## config.mk

```make
export PLATFORM = ihp-sg13g2
export DESIGN_NAME = swo_uart_rx_flat
export DESIGN_NICKNAME = d
export VERILOG_FILES = /design/src/rtl/swo_uart_rx_pkg.sv /design/src/rtl/swo_uart_rx_if.sv /design/src/rtl/swo_uart_rx_sync.sv /design/src/rtl/swo_uart_rx.sv /design/src/flat_wrapper.sv
export SDC_FILE = /design/constraint.sdc
export NUM_CORES = 1
export LEC_CHECK = 0
export BUFFER_PORTS_ARGS = -buffer_cell sg13g2_buf_2
export CAP_MARGIN = 40
export CORE_AREA = 24 24 136 139
export CTS_CLUSTER_SIZE = 6
export DETAILED_ROUTE_END_ITERATION = 8
export DIE_AREA = 0 0 160 163
export PLACE_DENSITY = 0.69
export SLEW_MARGIN = 0
export SYNTH_ARGS = -nofsm -noshare
export SYNTH_HDL_FRONTEND = slang
export SYNTH_SLANG_ARGS = --single-unit
export TNS_END_PERCENT = 20
```

## constraint.sdc

```tcl
create_clock -name trace_clk -period 1.62 [get_ports trace_clk]
set_input_delay 0.081 -clock trace_clk [delete_from_list [all_inputs] [get_ports trace_clk]]
set_output_delay 0.081 -clock trace_clk [all_outputs]
set_load 0.02 [all_outputs]
```

## src/rtl/swo_uart_rx_pkg.sv

```systemverilog
// Shared definitions for the SWO NRZ receiver: FSM state encoding and divisor floor.
package swo_uart_rx_pkg;

    typedef enum logic [2:0] {
        ST_IDLE      = 3'd0,
        ST_START     = 3'd1,
        ST_DATA      = 3'd2,
        ST_STOP      = 3'd3,
        ST_WAIT_IDLE = 3'd4
    } rx_state_e;

    localparam int unsigned MIN_DIV = 3;

endpackage

```

## src/rtl/swo_uart_rx_if.sv

```systemverilog
// Byte output channel of the SWO receiver: one-deep valid/ready register toward capture.
interface swo_uart_rx_if;
    logic [7:0] O_data;
    logic       O_data_valid;
    logic       I_data_ready;

    modport master (output O_data, output O_data_valid, input I_data_ready);
    modport slave  (input O_data, input O_data_valid, output I_data_ready);
endinterface

```

## src/rtl/swo_uart_rx_sync.sv

```systemverilog
// Multi-flop synchroniser for the raw SWO pin plus falling-edge detect on the synchronised line.
module swo_sync #(
    parameter int pSYNC_STAGES = 2
) (
    input  logic trace_clk,
    input  logic reset_n,
    input  logic i_swo,
    output logic o_s_swo,
    output logic o_fall
);
    logic [pSYNC_STAGES-1:0] r_sync;
    logic                    r_prev;

    // Preset high so that reset never looks like a start edge on an idle line.
    always_ff @(posedge trace_clk) begin
        if (!reset_n) begin
            r_sync <= '1;
            r_prev <= 1'b1;
        end else begin
            r_sync <= {r_sync[pSYNC_STAGES-2:0], i_swo};
            r_prev <= r_sync[pSYNC_STAGES-1];
        end
    end

    assign o_s_swo = r_sync[pSYNC_STAGES-1];
    assign o_fall  = r_prev & ~r_sync[pSYNC_STAGES-1];
endmodule

```

## src/rtl/swo_uart_rx.sv

```systemverilog
// 8N1 UART-mode SWO receiver: mid-bit sampling FSM feeding a one-deep output register.
module swo_uart_rx
    import swo_uart_rx_pkg::*;
#(
    parameter int pDIV_WIDTH   = 16,
    parameter int pSYNC_STAGES = 2
) (
    input  logic                  trace_clk,
    input  logic                  reset_n,
    input  logic                  swo,
    input  logic                  I_enable,
    input  logic [pDIV_WIDTH-1:0] I_baud_div,
    input  logic                  I_clear_errors,
    output logic                  O_framing_error,
    output logic                  O_overrun,
    output logic                  O_busy,
    swo_uart_rx_if.master         rx_if
);
    logic                  w_s_swo;
    logic                  w_fall;
    logic [pDIV_WIDTH-1:0] w_div;
    logic                  w_accept;
    logic                  w_overrun;

    rx_state_e             r_state;
    logic [pDIV_WIDTH-1:0] r_cnt;
    logic [pDIV_WIDTH-1:0] r_div;
    logic [2:0]            r_bit;
    logic [7:0]            r_shift;
    logic                  r_deliver;
    logic                  r_ferr;
    logic [7:0]            r_data;
    logic                  r_valid;
    logic                  r_ovr;

    swo_sync #(.pSYNC_STAGES(pSYNC_STAGES)) u_sync (
        .trace_clk (trace_clk),
        .reset_n   (reset_n),
        .i_swo     (swo),
        .o_s_swo   (w_s_swo),
        .o_fall    (w_fall)
    );

    assign w_div = (I_baud_div < pDIV_WIDTH'(MIN_DIV)) ? pDIV_WIDTH'(MIN_DIV) : I_baud_div;

    always_ff @(posedge trace_clk) begin
        if (!reset_n) begin
            r_state   <= ST_IDLE;
            r_cnt     <= '0;
            r_div     <= '0;
            r_bit     <= '0;
            r_shift   <= '0;
            r_deliver <= 1'b0;
            r_ferr    <= 1'b0;
        end else begin
            r_deliver <= 1'b0;
            r_ferr    <= 1'b0;
            if (!I_enable) begin
                r_state <= ST_IDLE;
            end else begin
                case (r_state)
                    ST_IDLE: begin
                        if (w_fall) begin
                            r_div   <= w_div;
                            r_cnt   <= w_div >> 1;
                            r_state <= ST_START;
                        end
                    end
                    ST_START: begin
                        if (r_cnt != '0) begin
                            r_cnt <= r_cnt - 1'b1;
                        end else if (w_s_swo) begin
                            r_state <= ST_IDLE;
                        end else begin
                            r_cnt   <= r_div;
                            r_bit   <= '0;
                            r_state <= ST_DATA;
                        end
                    end
                    ST_DATA: begin
                        if (r_cnt != '0) begin
                            r_cnt <= r_cnt - 1'b1;
                        end else begin
                            r_shift <= {w_s_swo, r_shift[7:1]};
                            r_cnt   <= r_div;
                            if (r_bit == 3'd7) r_state <= ST_STOP;
                            else               r_bit   <= r_bit + 3'd1;
                        end
                    end
                    ST_STOP: begin
                        if (r_cnt != '0) begin
                            r_cnt <= r_cnt - 1'b1;
                        end else if (w_s_swo) begin
                            r_deliver <= 1'b1;
                            r_state   <= ST_IDLE;
                        end else begin
                            r_ferr  <= 1'b1;
                            r_state <= ST_WAIT_IDLE;
                        end
                    end
                    // Hold off through a break so its release is not taken as a start edge.
                    ST_WAIT_IDLE: begin
                        if (w_s_swo) r_state <= ST_IDLE;
                    end
                    default: r_state <= ST_IDLE;
                endcase
            end
        end
    end

    assign w_accept  = r_valid & rx_if.I_data_ready;
    assign w_overrun = r_deliver & r_valid & ~rx_if.I_data_ready;

    always_ff @(posedge trace_clk) begin
        if (!reset_n) begin
            r_data  <= '0;
            r_valid <= 1'b0;
            r_ovr   <= 1'b0;
        end else begin
            if (r_deliver && !w_overrun) begin
                r_data  <= r_shift;
                r_valid <= 1'b1;
            end else if (w_accept) begin
                r_valid <= 1'b0;
            end
            if (w_overrun)           r_ovr <= 1'b1;
            else if (I_clear_errors) r_ovr <= 1'b0;
        end
    end

    assign rx_if.O_data       = r_data;
    assign rx_if.O_data_valid = r_valid;
    assign O_framing_error    = r_ferr;
    assign O_overrun          = r_ovr;
    assign O_busy             = (r_state != ST_IDLE);
endmodule
```

## src/flat_wrapper.sv

```systemverilog
// flat-port wrapper written by rule: the top's interface ports become plain ports
module swo_uart_rx_flat import swo_uart_rx_pkg::*;
#(
    parameter int pDIV_WIDTH   = 16,
    parameter int pSYNC_STAGES = 2
)
  (trace_clk, reset_n, swo, I_enable, I_baud_div, I_clear_errors, O_framing_error, O_overrun, O_busy, rx_if_O_data, rx_if_O_data_valid, rx_if_I_data_ready);
  swo_uart_rx_if rx_if_i ();
  input  logic trace_clk;
  input  logic reset_n;
  input  logic swo;
  input  logic I_enable;
  input  logic [pDIV_WIDTH-1:0] I_baud_div;
  input  logic I_clear_errors;
  output logic O_framing_error;
  output logic O_overrun;
  output logic O_busy;
  output wire logic [$bits(rx_if_i.O_data)-1:0] rx_if_O_data;
  output wire logic [$bits(rx_if_i.O_data_valid)-1:0] rx_if_O_data_valid;
  input wire logic [$bits(rx_if_i.I_data_ready)-1:0] rx_if_I_data_ready;
  assign rx_if_O_data = rx_if_i.O_data;
  assign rx_if_O_data_valid = rx_if_i.O_data_valid;
  assign rx_if_i.I_data_ready = rx_if_I_data_ready;
  swo_uart_rx #(.pDIV_WIDTH(pDIV_WIDTH), .pSYNC_STAGES(pSYNC_STAGES)) u_core (.trace_clk(trace_clk), .reset_n(reset_n), .swo(swo), .I_enable(I_enable), .I_baud_div(I_baud_div), .I_clear_errors(I_clear_errors), .O_framing_error(O_framing_error), .O_overrun(O_overrun), .O_busy(O_busy), .rx_if(rx_if_i));
endmodule
```

## ihp-sg13g2_excerpts/config.mk

```make
# Excerpt of ihp-sg13g2/config.mk
# A value set with ?= is a default, which the design's own settings replace.
export DONT_USE_CELLS += \
sg13g2_lgcp_1 \
sg13g2_sighold \
sg13g2_slgcp_1 \
sg13g2_dfrbp_2
export CORE_MARGIN ?= 17.5
export PLACE_DENSITY ?= 0.65
export MIN_ROUTING_LAYER    ?= Metal2
export MAX_ROUTING_LAYER    ?= Metal5
```

## ihp-sg13g2_excerpts/tech.lef

```lef
# Excerpt of ihp-sg13g2/lef/sg13g2_tech.lef
LAYER Metal1
  TYPE ROUTING ;
  DIRECTION HORIZONTAL ;
  PITCH 0.42 ;
  WIDTH 0.16 ;
END Metal1
LAYER Metal2
  TYPE ROUTING ;
  DIRECTION VERTICAL ;
  PITCH 0.48 ;
  WIDTH 0.20 ;
END Metal2
LAYER Metal3
  TYPE ROUTING ;
  DIRECTION HORIZONTAL ;
  PITCH 0.42 ;
  WIDTH 0.20 ;
END Metal3
LAYER Metal4
  TYPE ROUTING ;
  DIRECTION VERTICAL ;
  PITCH 0.48 ;
  WIDTH 0.20 ;
END Metal4
LAYER Metal5
  TYPE ROUTING ;
  DIRECTION HORIZONTAL ;
  PITCH 0.42 ;
  WIDTH 0.20 ;
END Metal5
# Excerpt of ihp-sg13g2/lef/sg13g2_stdcell.lef
SITE CoreSite
  CLASS CORE ;
  SIZE 0.48 BY 3.78 ;
END CoreSite
```

## ihp-sg13g2_excerpts/setRC.tcl

```tcl
# Excerpt of ihp-sg13g2/setRC.tcl
# Resistance in kohm and capacitance in pF, per um of wire. Final timing uses extracted values instead.
set_layer_rc -layer Metal2 -resistance 2.53519E-03 -capacitance 1.69121E-04
set_layer_rc -layer Metal3 -resistance 1.54329E-03 -capacitance 1.82832E-04
set_layer_rc -layer Metal4 -resistance 6.31424E-04 -capacitance 1.66454E-04
set_layer_rc -layer Metal5 -resistance 6.84051E-04 -capacitance 8.57431E-05
set_wire_rc -signal -resistance 2.07259E-03 -capacitance 1.73072E-04
set_wire_rc -clock -resistance 2.48603E-03 -capacitance 1.44812E-04
```

## ihp-sg13g2_excerpts/cells.lib

```liberty
/* Excerpt of the cell library that the flow read, with its values unchanged. Cells: for some kinds
   of gate, the type with the most total area after synthesis of the first run. Some cells of the
   worst setup path after synthesis of the first run are included. Delay tables are given for some
   arcs of that path, cut to the rows and columns near its slews and loads. Where several tables fit
   an arc's edges, the slowest sets its delay; tables that set no delay on this path are left out.
   The other tables are samples, cut to their first index points. Other cells, attributes and tables
   are omitted. */
/* ihp-sg13g2/lib/sg13g2_stdcell_typ_1p20V_25C.lib */
library (sg13g2_stdcell_typ_1p20V_25C) {
  delay_model : table_lookup;
  capacitive_load_unit (1,pf);
  leakage_power_unit : "1pW";
  time_unit : "1ns";
  voltage_unit : "1V";
  nom_temperature : 25;
  nom_voltage : 1.2;
  operating_conditions (sg13g2_stdcell_typ_1p20V_25C) {
    process : 1;
    temperature : 25;
    voltage : 1.2;
  }
  power_lut_template (POWER_7x7ds1) {
    variable_1 : input_transition_time;
    variable_2 : total_output_net_capacitance;
  }
  lu_table_template (TIMING_DELAY_7x7ds1) {
    variable_1 : input_net_transition;
    variable_2 : total_output_net_capacitance;
  }
  power_lut_template (passive_POWER_7x1ds1) {
    variable_1 : input_transition_time;
  }
  cell (sg13g2_a221oi_1) {
    area : 14.5152;
    cell_leakage_power : 157.856;
    pin (Y) {
      direction : "output";
      function : "!((A1*A2)+(B1*B2)+C1)";
      timing () {
        related_pin : "B2";
        timing_sense : negative_unate;
        timing_type : combinational;
        when : "(A1 * !A2 * B1 * !C1)";
        cell_rise (TIMING_DELAY_7x7ds1) {
          index_1 ("0.0186, 0.0966");
          index_2 ("0.001, 0.0234, 0.039");
          values ( \
            "0.107336, 0.3069, 0.444153", \
            "0.136267, 0.33759, 0.475176" \
          );
        }
      }
    }
    pin (A1) {
      direction : "input";
      capacitance : 0.00296655;
    }
    pin (A2) {
      direction : "input";
      capacitance : 0.00300247;
    }
    pin (B1) {
      direction : "input";
      capacitance : 0.00292453;
    }
    pin (B2) {
      direction : "input";
      capacitance : 0.00302059;
    }
    pin (C1) {
      direction : "input";
      capacitance : 0.0028559;
    }
  }
  cell (sg13g2_a22oi_1) {
    area : 10.8486;
    pin (Y) {
      direction : "output";
      function : "!((A1*A2)+(B1*B2))";
      timing () {
        related_pin : "B1";
        timing_sense : negative_unate;
        timing_type : combinational;
        when : "(A1 * !A2)";
        cell_fall (TIMING_DELAY_7x7ds1) {
          index_1 ("0.0186, 0.0966");
          index_2 ("0.001, 0.0234");
          values ( \
            "0.0392895, 0.132523", \
            "0.0650739, 0.169775" \
          );
        }
      }
    }
    pin (A1) {
      direction : "input";
      capacitance : 0.00310361;
    }
    pin (A2) {
      direction : "input";
      capacitance : 0.00309569;
    }
    pin (B1) {
      direction : "input";
      capacitance : 0.00303787;
    }
    pin (B2) {
      direction : "input";
      capacitance : 0.00301539;
    }
  }
  cell (sg13g2_and2_1) {
    area : 9.072;
    cell_leakage_power : 137.61;
    pin (X) {
      direction : "output";
      function : "(A*B)";
    }
    pin (A) {
      direction : "input";
      capacitance : 0.00254256;
    }
    pin (B) {
      direction : "input";
      capacitance : 0.00253612;
    }
  }
  cell (sg13g2_buf_8) {
    area : 23.5872;
    pin (X) {
      direction : "output";
      function : "A";
      timing () {
        related_pin : "A";
        timing_sense : positive_unate;
        timing_type : combinational;
        cell_rise (TIMING_DELAY_7x7ds1) {
          index_1 ("0.174, 0.3294");
          index_2 ("0.001, 0.1872");
          values ( \
            "0.118276, 0.194256", \
            "0.153844, 0.234287" \
          );
        }
      }
    }
    pin (A) {
      direction : "input";
      capacitance : 0.00856578;
    }
  }
  cell (sg13g2_dfrbpq_1) {
    area : 48.9888;
    cell_leakage_power : 510.516;
    pin (Q) {
      direction : "output";
      function : "IQ";
      timing () {
        related_pin : "CLK";
        timing_sense : non_unate;
        timing_type : rising_edge;
        cell_fall (TIMING_DELAY_7x7ds1) {
          index_1 ("0.0186, 0.0966");
          index_2 ("0.001, 0.0234, 0.039");
          values ( \
            "0.154285, 0.209118, 0.243731", \
            "0.191894, 0.246853, 0.281603" \
          );
        }
      }
    }
    pin (CLK) {
      direction : "input";
      capacitance : 0.00276968;
      internal_power () {
        rise_power (passive_POWER_7x1ds1) {
          index_1 ("0.0186, 0.0966");
          values ( \
            "0.0110468, 0.0106605" \
          );
        }
      }
    }
    pin (D) {
      direction : "input";
      capacitance : 0.00141962;
    }
    pin (RESET_B) {
      direction : "input";
      capacitance : 0.00508666;
    }
    ff (IQ,IQN) {
      clear : "RESET_B'";
      clocked_on : "CLK";
      next_state : "D";
    }
  }
  cell (sg13g2_mux2_1) {
    area : 18.144;
    cell_leakage_power : 246.339;
    pin (X) {
      direction : "output";
      function : "(!S*A0)+(S*A1)";
      internal_power () {
        related_pin : "S";
        rise_power (POWER_7x7ds1) {
          index_1 ("0.0186, 0.0966, 0.174");
          index_2 ("0.001, 0.0234, 0.039");
          values ( \
            "0.00907677, 0.00945737, 0.00948487", \
            "0.00898543, 0.00934673, 0.00940513", \
            "0.00895423, 0.00924473, 0.00930633" \
          );
        }
      }
    }
    pin (A0) {
      direction : "input";
      capacitance : 0.00278055;
    }
    pin (A1) {
      direction : "input";
      capacitance : 0.00288461;
    }
    pin (S) {
      direction : "input";
      capacitance : 0.00505031;
    }
  }
  cell (sg13g2_nand4_1) {
    area : 10.8864;
    pin (Y) {
      direction : "output";
      function : "!(A*B*C*D)";
      timing () {
        related_pin : "B";
        timing_sense : negative_unate;
        timing_type : combinational;
        cell_fall (TIMING_DELAY_7x7ds1) {
          index_1 ("0.0966, 0.174, 0.3294");
          index_2 ("0.001, 0.0234");
          values ( \
            "0.0971045, 0.281225", \
            "0.115536, 0.311595", \
            "0.142168, 0.366828" \
          );
        }
      }
    }
    pin (A) {
      direction : "input";
      capacitance : 0.00287103;
    }
    pin (B) {
      direction : "input";
      capacitance : 0.00301034;
    }
    pin (C) {
      direction : "input";
      capacitance : 0.00302907;
    }
    pin (D) {
      direction : "input";
      capacitance : 0.00299934;
    }
  }
  cell (sg13g2_nor4_2) {
    area : 21.7728;
    pin (Y) {
      direction : "output";
      function : "!(A+B+C+D)";
      timing () {
        related_pin : "C";
        timing_sense : negative_unate;
        timing_type : combinational;
        cell_rise (TIMING_DELAY_7x7ds1) {
          index_1 ("0.0966, 0.174, 0.3294");
          index_2 ("0.001, 0.0468");
          values ( \
            "0.115165, 0.392629", \
            "0.13108, 0.416917", \
            "0.153907, 0.466131" \
          );
        }
      }
    }
    pin (A) {
      direction : "input";
      capacitance : 0.00575888;
    }
    pin (B) {
      direction : "input";
      capacitance : 0.00571716;
    }
    pin (C) {
      direction : "input";
      capacitance : 0.00567206;
    }
    pin (D) {
      direction : "input";
      capacitance : 0.00553397;
    }
  }
  cell (sg13g2_o21ai_1) {
    area : 9.072;
    cell_leakage_power : 126.64;
    pin (Y) {
      direction : "output";
      function : "!((A1+A2)*B1)";
    }
    pin (A1) {
      direction : "input";
      capacitance : 0.00337155;
    }
    pin (A2) {
      direction : "input";
      capacitance : 0.0033406;
    }
    pin (B1) {
      direction : "input";
      capacitance : 0.00320963;
    }
  }
}
```

# The excerpt's cells in the synthesized netlist of the first run
# synth_cells_by_type
cell	n	total_area_um2
dfrbpq_1	61	2988.3
mux2_1	22	399.2
and2_1	40	362.9
o21ai_1	31	281.2
a221oi_1	19	275.8
buf_8	3	70.8
nand4_1	6	65.3
nor4_2	3	65.3
a22oi_1	5	54.2
types not in the excerpt (21)	177	1516.8
total	367	6079.9

# Cell delays on the worst setup path before layout of the first run
# OpenSTA, ideal clock, no wires.
# synth_path_start
path_kind	flip-flop to flip-flop
launch_clock_arrival_ns	0.0000
# synth_arcs
cell	pins	edges	input_transition_ns	fanout	load_pF	arc_delay_ns	t_out_ns
dfrbpq_1	CLK -> Q	rise -> fall	0.0000	5	0.0180	0.1870	0.1870
nor4_2	A -> Y	fall -> rise	0.0633	9	0.0260	0.2761	0.4631
nand4_1	B -> Y	rise -> fall	0.2758	5	0.0201	0.3162	0.7793
nor4_2	C -> Y	fall -> rise	0.2713	4	0.0179	0.2567	1.0360
buf_8	A -> X	rise -> rise	0.2308	10	0.0304	0.1435	1.1795
a22oi_1	B1 -> Y	rise -> fall	0.0381	1	0.0030	0.0541	1.2336
a221oi_1	B2 -> Y	fall -> rise	0.0455	1	0.0014	0.1210	1.3546
# synth_path_end
arrival_ns	1.3546
required_time_ns	1.4818
setup_slack_ns	0.1272

==> run metrics, run 1 <==
outcome complete, but fails checks; drt initial violations 258; TritonCTS clock tree built; Initial Util 49.6%; Synth Register Bits 61; Mapped Area 0.00608 mm2; Crit path required time 1.83 ns; post-synthesis area per instance 16.6 um2; Tapcells 0; Pwr Density 466 mW/mm2; # setup viols final 0; Metal4 wire length 365 um; Metal3 WL post-DR 5160 um; row count 29; Final Instance Area 0.00746 mm2; pre-CTS setup slack 0.0519 ns; Die W 160 um; Post-DP HPWL 8980 um; failing checks max-fanout violations; clk sink count 61; VDD IR-drop max 5.25 mV; max-fanout violation count 1; worst hold path class in2reg; initial antenna violation count 0; Reg2Reg Setup Slack 0.10 ns; first-pass GRT wire length 19,100 um; largest net degree at the start of global routing 17; biggest area consumer among synthesized cells dfrbpq_1; Clock Pin Slew Worst Setup and Hold Paths 0.03 ns; CP startpoint kind flop; WL/cell 23.6 um; share of layout cells above drive strength 1 12.3%; Top FF cell, synth dfrbpq_1; Gate Count Post-Synth 367; headroom to the max-slew limit 86.3%; fin crit share 93.6%; Synth top area share 49.2%; GRT Total Usage 6.43%; Synth area leaders dfrbpq_1, mux2_1, and2_1; grt total ovfl 0; Final nets 525; Post-synth top cells dfrbpq_1, and2_1, nor2_1; Filler cells 660; Residual DRC 0; Final WS setup 0.103 ns; Least-Margin Pin Slew 0.344 ns; DRT Metal2 WL 6330 um; Post-Route WL 11,900 um; final number of hold-violating endpoints 0; clock root buffer buf_4; Vias 2,958; max-cap violations 0; worst-path fanout max 8; Vias/cell 5.87; sequential fraction of the synthesis area 49.2%; RSZ-0062 raised after global routing false; Pre-antenna DRT Iters 4; post-route ant nets 0; ant diodes 0; Highest Signal Layer Metal5; Die Y-Extent 163 um; Post-DP Area 0.00689 mm2; crit path time final 1.52 ns; core area 0.0123 mm2; H-tree Lvls 4; Static Leak 337 nW; Worst Skew 0.00775 ns; Clock Latency Late Sink 0.33 ns; Placer Congestion 0.490; CP Capture Type flop; crit path DAT 1.72 ns; I/O Buffers 33; FMAX 0.659 GHz; critical path class reg2reg; Netlist cell types 30; most frequent cell after synthesis dfrbpq_1; Ys Warns 1; number of I/O pins 34; CTS max path bufs 2; max-slew violation count 0; setup_tns 0 ns; TritonCTS buffer count 17; Min Hold Slack 0.0252 ns; die area 0.0261 mm2; vias in the first global route 3,043; P&R area growth vs syn 22.6%
[worst max-delay path, cell delays in order (launching register included)]
cell and delay [ns]:
dfrbpq_1 0.20, nor3_1 0.25, nand4_1 0.16, buf_1 0.16
nor4_2 0.32, buf_8 0.17, nand2_1 0.07, a21oi_1 0.07
[metal layers]
layer	vias to the layer above	GRT usage, %
Metal4	2	0
Metal2	1320	16.2
Metal1	1557	-
Metal3	79	10.2
Metal5	-	0
[placed cells by master, fill, tap and decap left out, drive strengths merged, types with 2 or more instances in the layout]
cell type	n
nor2	35
mux2	22
nand2	23
a221oi	19
a21o	6
nor3	9
nor2b	5
tiehi	61
nand2b	14
o21ai	31
a22oi	5
or2	5
and4	4
inv	18
a21oi	25
buf	88
nor4	10
nand4	6
and3	2
dlygate4sd3	8
or4	3
dfrbpq	61
and2	40
[where the power goes]
group | total [W] | internal (W) | switching, W
Sequential | 0.00207 | 0.00206 | 0.0000101
Combinational | 0.000233 | 0.0000921 | 0.000140
Clock | 0.00118 | 0.000748 | 0.000429
[state kept, by name (all words and copies together), names as in the netlist]
signal                     cells
u_core.O_overrun               1
u_core.r_shift                 8
u_core.rx_if.O_data_valid      1
u_core.O_framing_error         1
u_core.r_deliver               1
u_core.r_bit                   3
u_core.rx_if.O_data            8
u_core.r_state                 3
u_core.u_sync.r_sync           2
u_core.r_cnt                  16
u_core.u_sync.r_prev           1
u_core.r_div                  16
[per-stage QoR]
stage          total power (W)  utilization [%]  std cells
6_report               0.00348             60.8        504
3_5_place_dp           0.00230             56.2        474
3_3_place_gp           0.00230             56.2        474
2_1_floorplan          0.00223                -        427
4_1_cts                0.00349             60.6        502
5_1_grt                0.00360             60.8        504
[cell families after synthesis]
group                     count (synthesis)  synth area share (%)
AOI/OAI and AO/OA                        86                  15.0
muxes                                    22                  6.57
and+or+nand+nor                         159                  24.0
DFF                                      61                  49.2
xor gates and xnor gates                  1                 0.239
other                                     1                 0.119
buffers and inverters                    37                  4.89
[what timing repair did]
item	in CTS	in global routing
hold buffers	8	0
setup endpoints to repair	0	24
setup buffers	0	2
hold endpoints to repair	7	0
gates resized for setup	0	1
[final timing paths]
kind	from	end	cells past startpoint
hold reg to reg	u_core.u_sync.r_sync[0]	u_core.u_sync.r_sync[1]	1
setup reg to reg	u_core.r_cnt[5]	u_core.r_shift[4]	7
setup / recovery	u_core.r_cnt[5]	u_core.r_shift[4]	7
hold / removal	I_enable	u_core.r_state[2]	3
[layout make-up]
| cell class | count | area [um2] | share of cell area [%] |
|---|---|---|---|
| inverters | 15 | 81.6 | 1.09 |
| multi-input cells | 268 | 2790 | 37.4 |
| repair buffers | 79 | 744 | 9.98 |
| flip-flops and latches | 61 | 2990 | 40.1 |
| tie cells | 61 | 443 | 5.94 |
| clock buffers | 17 | 392 | 5.26 |
| clock inverters | 3 | 16.3 | 0.219 |
Note: power is estimated with default switching activity, not from simulation.
==> run 2, diff against run 1 <==
--- a/config.mk
+++ b/config.mk
@@ -7,10 +7,10 @@
 export LEC_CHECK = 0
 export BUFFER_PORTS_ARGS = -buffer_cell sg13g2_buf_2
 export CAP_MARGIN = 40
-export CORE_AREA = 24 24 136 139
+export CORE_AREA = 18 18 130 133
 export CTS_CLUSTER_SIZE = 6
 export DETAILED_ROUTE_END_ITERATION = 8
-export DIE_AREA = 0 0 160 163
+export DIE_AREA = 0 0 148 151
 export PLACE_DENSITY = 0.69
 export SLEW_MARGIN = 0
 export SYNTH_ARGS = -nofsm -noshare
==> run 2 against run 1 <==
  * The flow still finishes with violations (max-fanout violations)
  * Global-route usage increased by 1.1 points
  * First-iteration DRC count is 14% higher
  * Fmax grew 2.7%
==> run metrics, run 2 (synthesis results as in run 1) <==
outcome complete, but fails checks; failing checks max-fanout violations; ant diodes 0 (unchanged); Clock Pin Slew Worst Setup and Hold Paths 0.03 ns (about the same); critical path class reg2reg; sequential share of power 59.3% (about the same); Worst Skew 0.00245 ns (-0.00530 ns); P&R area growth vs syn 22.7% (about the same); crit path time final 1.48 ns (-0.0398 ns); grt total ovfl 0 (unchanged); Metal4 wire length 547 um (+50%); first-pass GRT wire length 18,500 um (-2.8%); Vias 2,955 (-0.10%); DRT Metal2 WL 6290 um (-0.62%); largest net degree at the start of global routing 17 (unchanged); TritonCTS clock tree built; Pwr Density 467 mW/mm2 (+0.23%); CP Capture Type flop; vias in the first global route 3,002 (-1.3%); Post-Route WL 11,300 um (-4.6%); Placer Congestion 0.457 (-6.7%); TritonCTS buffer count 17 (unchanged); setup_tns 0 ns (unchanged); clock share of power 33.9% (about the same); CTS max path bufs 2 (unchanged); clock root buffer buf_4; CP startpoint kind flop; clk sink count 61 (unchanged); final number of hold-violating endpoints 0 (unchanged); P_int 0.00290 W (+0.16%); most frequent cells in the layout dfrbpq_1, tiehi, and2_1; Static Leak 364 nW (+8.1%); RSZ-0062 raised after global routing false; sw power 0.000584 W (+0.72%); Least-Margin Pin Slew 0.355 ns (+0.0104 ns); max-slew violation count 0 (unchanged); H-tree Lvls 4 (unchanged); number of I/O pins 34 (unchanged); headroom to the max-slew limit 85.9% (-0.42 points); Clock Latency Late Sink 0.34 ns (about the same); crit path DAT 1.68 ns (-0.04 ns); worst hold path class in2reg; drt initial violations 293 (+14%); Reg area 0.00299 mm2 (unchanged); I/O Buffers 33 (unchanged); GRT Total Usage 7.51% (+1.1 points); Pre-antenna DRT Iters 4 (unchanged); post-route ant nets 0 (unchanged); FMAX 0.677 GHz (+2.7%); Final nets 523 (-0.38%); share of layout cells above drive strength 1 12.5% (+0.25 points); Metal3 WL post-DR 4500 um (-13%); initial antenna violation count 0 (unchanged); Tapcells 0 (unchanged); max-fanout violation count 1 (unchanged); Residual DRC 0 (unchanged); max-cap violations 0 (unchanged); Die W 148 um (-7.5%); VDD IR-drop max 8.74 mV (+67%); Largest regs u_core.r_cnt x16, u_core.r_div x16; Die Y-Extent 151 um (-7.4%); WL/cell 22.6 um (-4.2%); Combinational Power Share 6.8% (about the same); Filler cells 675 (+2.3%); # setup viols final 0 (unchanged); Switching Share 16.7% (+0.078 points); Post-DP HPWL 8710 um (-3.1%); worst-path fanout max 7 (-1); Initial Util 48.1% (-1.4 points); core area 0.0126 mm2 (+3.0%); fin crit share 91.2% (-2.5 points); die area 0.0223 mm2 (-14%); Vias/cell 5.89 (+0.30%); Final Util 59.1% (-1.8 points); row count 30 (+3.4%); Crit path required time 1.83 ns (about the same); area of the multi-input gates 0.00279 mm2 (unchanged)
==> run 2: per-stage QoR <==
stage	std cells	instance area [um2]	worst slack, ns	hold slack [ns]	total power, W
floorplan	427	6520	0.127	0.178	0.00223
global placement	472	6900	0.132	0.243	0.00230
detailed placement	472	6900	0.0431	0.245	0.00230
CTS	498	7410	0.0345	0.00293	0.00349
global route	502	7460	0.00957	0.00142	0.00361
finish	502	7460	0.143	0.00777	0.00348
==> run 2: path summary, 6_finish.rpt <==
check	slack (ns)	endpoint	from	depth (start not counted)
max	0.14	u_core.r_cnt[12]	u_core.r_cnt[0]	6
min	0.008	u_core.r_div[8]	I_baud_div[8]	5
max reg2reg	0.14	u_core.r_cnt[12]	u_core.r_cnt[0]	6
min reg2reg	0.28	u_core.u_sync.r_sync[1]	u_core.u_sync.r_sync[0]	1
==> run 2: repair_timing <==
action,in CTS,in global routing
hold buffers,6,1
endpoints found under the hold margin,8,1
setup buffers,0,3
gates resized for setup,0,1
setup endpoints to repair,0,22
==> run 2: worst max-delay path, stage by stage (launching register included) <==
cell      delay [ns]
dfrbpq_1        0.22
nor4_2          0.22
buf_1           0.19
nand4_1         0.24
or4_1           0.22
a221oi_1        0.15
a221oi_1        0.10
==> run 2: power by group through the flow <==
stage / logic, W / registers [W] / clock network [W]
2_1_floorplan: 0.000146 / 0.00208 / 0
3_3_place_gp: 0.000214 / 0.00209 / 0
3_5_place_dp: 0.000216 / 0.00209 / 0
4_1_cts: 0.000224 / 0.00207 / 0.00120
5_1_grt: 0.000264 / 0.00207 / 0.00128
6_report: 0.000237 / 0.00207 / 0.00118
==> run 2: final cells by class <==
cell class	instances	area share [%]
multi-input combinational	268	37.4
tie	61	5.94
clock inverter	3	0.219
timing repair buffer	77	10.0
sequential	61	40.1
clock buffer	17	5.25
inverter	15	1.09
==> run 2: routing by layer <==
metal | global-route usage, % | part of all wire, % | vias up
Metal5 | 0 | 0 | -
Metal1 | - | - | 1553
Metal3 | 10.4 | 40 | 91
Metal2 | 20.8 | 55 | 1311
Metal4 | 0.277 | 4.8 | 0
==> run 3, diff against run 2 <==
--- a/config.mk
+++ b/config.mk
@@ -12,6 +12,7 @@
 export DETAILED_ROUTE_END_ITERATION = 8
 export DIE_AREA = 0 0 148 151
 export PLACE_DENSITY = 0.69
+export RECOVER_POWER = 50
 export SLEW_MARGIN = 0
 export SYNTH_ARGS = -nofsm -noshare
 export SYNTH_HDL_FRONTEND = slang
==> run 3 against run 2 <==
  * The run still ends with max-fanout violations unresolved
  * Total power about the same
  * Core utilization shrank 0.19 points
  * Wire length increased by 0.46%
  * Non-clock buffer count unchanged
  * Clock skew is essentially flat
  * Die area unchanged
  * Largest cell class unchanged
  * Sequential share of layout area is 0.13 points higher
  * Combinational power hardly changed
  * Count of clock-buffer cells in the layout is the same
==> run metrics, run 3 (synthesis results as in run 1) <==
outcome complete, but fails checks; failing checks max-fanout violations; Die Y-Extent 151 um (unchanged); Placer Congestion 0.457 (unchanged); critical path class reg2reg; Post-DP HPWL 8710 um (unchanged); final number of hold-violating endpoints 0 (unchanged); H-tree Lvls 4 (unchanged); Initial Util 48.1% (unchanged); clk sink count 61 (unchanged); GRT Total Usage 7.51% (unchanged); Clock Latency Late Sink 0.34 ns (about the same); Vias 2,977 (+0.74%); Residual DRC 0 (unchanged); Post-Route WL 11,400 um (+0.46%); TritonCTS buffer count 17 (unchanged); RSZ-0062 raised after global routing false; drt initial violations 298 (+1.7%); most frequent cells in the layout dfrbpq_1, tiehi, buf_1; grt total ovfl 0 (unchanged); ant diodes 0 (unchanged); die area 0.0223 mm2 (unchanged); first-pass GRT wire length 18,500 um (unchanged); Crit path required time 1.83 ns (about the same); post-route ant nets 0 (unchanged); core area 0.0126 mm2 (unchanged); CTS max path bufs 2 (unchanged); share of layout cells above drive strength 1 9.96% (-2.6 points); Final nets 523 (unchanged); I/O Buffers 33 (unchanged); largest net degree at the start of global routing 17 (unchanged); number of I/O pins 34 (unchanged); fin crit share 91.6% (+0.43 points); # setup viols final 0 (unchanged); Finished Layout Cells 502 (unchanged); GR peak layer Metal2; worst hold path class in2reg; Cell Count Post-Placement 472 (unchanged); FMAX 0.674 GHz (-0.47%); Pwr Density 468 mW/mm2 (+0.29%); crit path DAT 1.69 ns (about the same); setup_tns 0 ns (unchanged); max-cap violations 0 (unchanged); initial antenna violation count 0 (unchanged); Min Hold Slack 0.00639 ns (-0.00138 ns); row count 30 (unchanged); WL/cell 22.7 um (+0.46%); vias in the first global route 3,002 (unchanged); Static Leak 364 nW (about the same); TritonCTS clock tree built; Least-Margin Pin Slew 0.352 ns (-0.00289 ns); CP Capture Type flop; Die W 148 um (unchanged); P&R area growth vs syn 22.3%; worst-path fanout max 7 (unchanged); Tapcells 0 (unchanged); Clock Pin Slew Worst Setup and Hold Paths 0.03 ns (about the same); Metal2 GRT Util 20.8% (unchanged); headroom to the max-slew limit 86.0% (+0.12 points); Vias/cell 5.93 (+0.74%); clock root buffer buf_4; GR Util Metal3 10.4% (unchanged); max-fanout violation count 1 (unchanged); Worst Skew 0.00249 ns (+0.0000397 ns); Pre-antenna DRT Iters 4 (unchanged); crit path time final 1.48 ns (+0.00703 ns); VDD IR-drop max 8.77 mV (+0.35%); CP startpoint kind flop; max-slew violation count 0 (unchanged); Metal4 GRT Util 0.277% (unchanged); Largest regs u_core.r_cnt x16, u_core.r_div x16
-- run 3: changes by cell type in the layout (fill, tap and decap cells not counted) --
cell / before / now
buf_2: 37 / 24
buf_1: 29 / 42
-- run 3: cell type report --
cell class                 instances  area (um2)
multi-input combinational        268        2790
tie                               61         443
sequential                        61        2990
fill                             679        5190
clock inverter                     3        16.3
clock buffer                      17         392
inverter                          15        81.6
timing repair buffer              77         722
-- run 3: routing by layer --
metal   up-vias  share of wire [%]  wire length (um)
Metal5        -                  0                 0
Metal4        0                4.1               462
Metal2     1337                 56              6360
Metal3       87                 40              4570
Metal1     1553                  -                 -
-- run 3: critical path, stage by stage, from the launching register on --
cell,delay [ns]
dfrbpq_1,0.22
nor4_2,0.22
buf_1,0.19
nand4_1,0.24
or4_1,0.22
a221oi_1,0.15
a221oi_1,0.10
-- run 3: timing repair --
action / CTS / global route
setup buffers: 0 / 3
hold endpoints to repair: 8 / 1
hold buffers: 6 / 1
gates resized for setup: 0 / 1
endpoints found under the setup margin: 0 / 22
-- run 3: report_power, final --
part	total (W)	switching, W	internal [W]
Combinational	0.000238	0.000143	0.0000952
Clock	0.00118	0.000430	0.000749
Sequential	0.00207	0.0000104	0.00206
-- run 3: stage by stage --
stage	total power, W	utilization (%)	setup WS (ns)	cell area, um2
3_5_place_dp	0.00230	54.6	0.0431	6900
2_1_floorplan	0.00223	-	0.127	6520
5_1_grt	0.00361	58.9	0.00957	7440
4_1_cts	0.00349	58.6	0.0345	7410
3_3_place_gp	0.00230	54.6	0.132	6900
6_report	0.00348	58.9	0.136	7440
-- run 3: path summary, 6_finish.rpt --
check                     startpoint                      end  slack (ns)  depth (start not counted)
max                  u_core.r_cnt[0]         u_core.r_cnt[12]        0.14                          6
max reg2reg          u_core.r_cnt[0]         u_core.r_cnt[12]        0.14                          6
min reg2reg  u_core.u_sync.r_sync[0]  u_core.u_sync.r_sync[1]        0.28                          1
min                    I_baud_div[8]          u_core.r_div[8]       0.006                          5
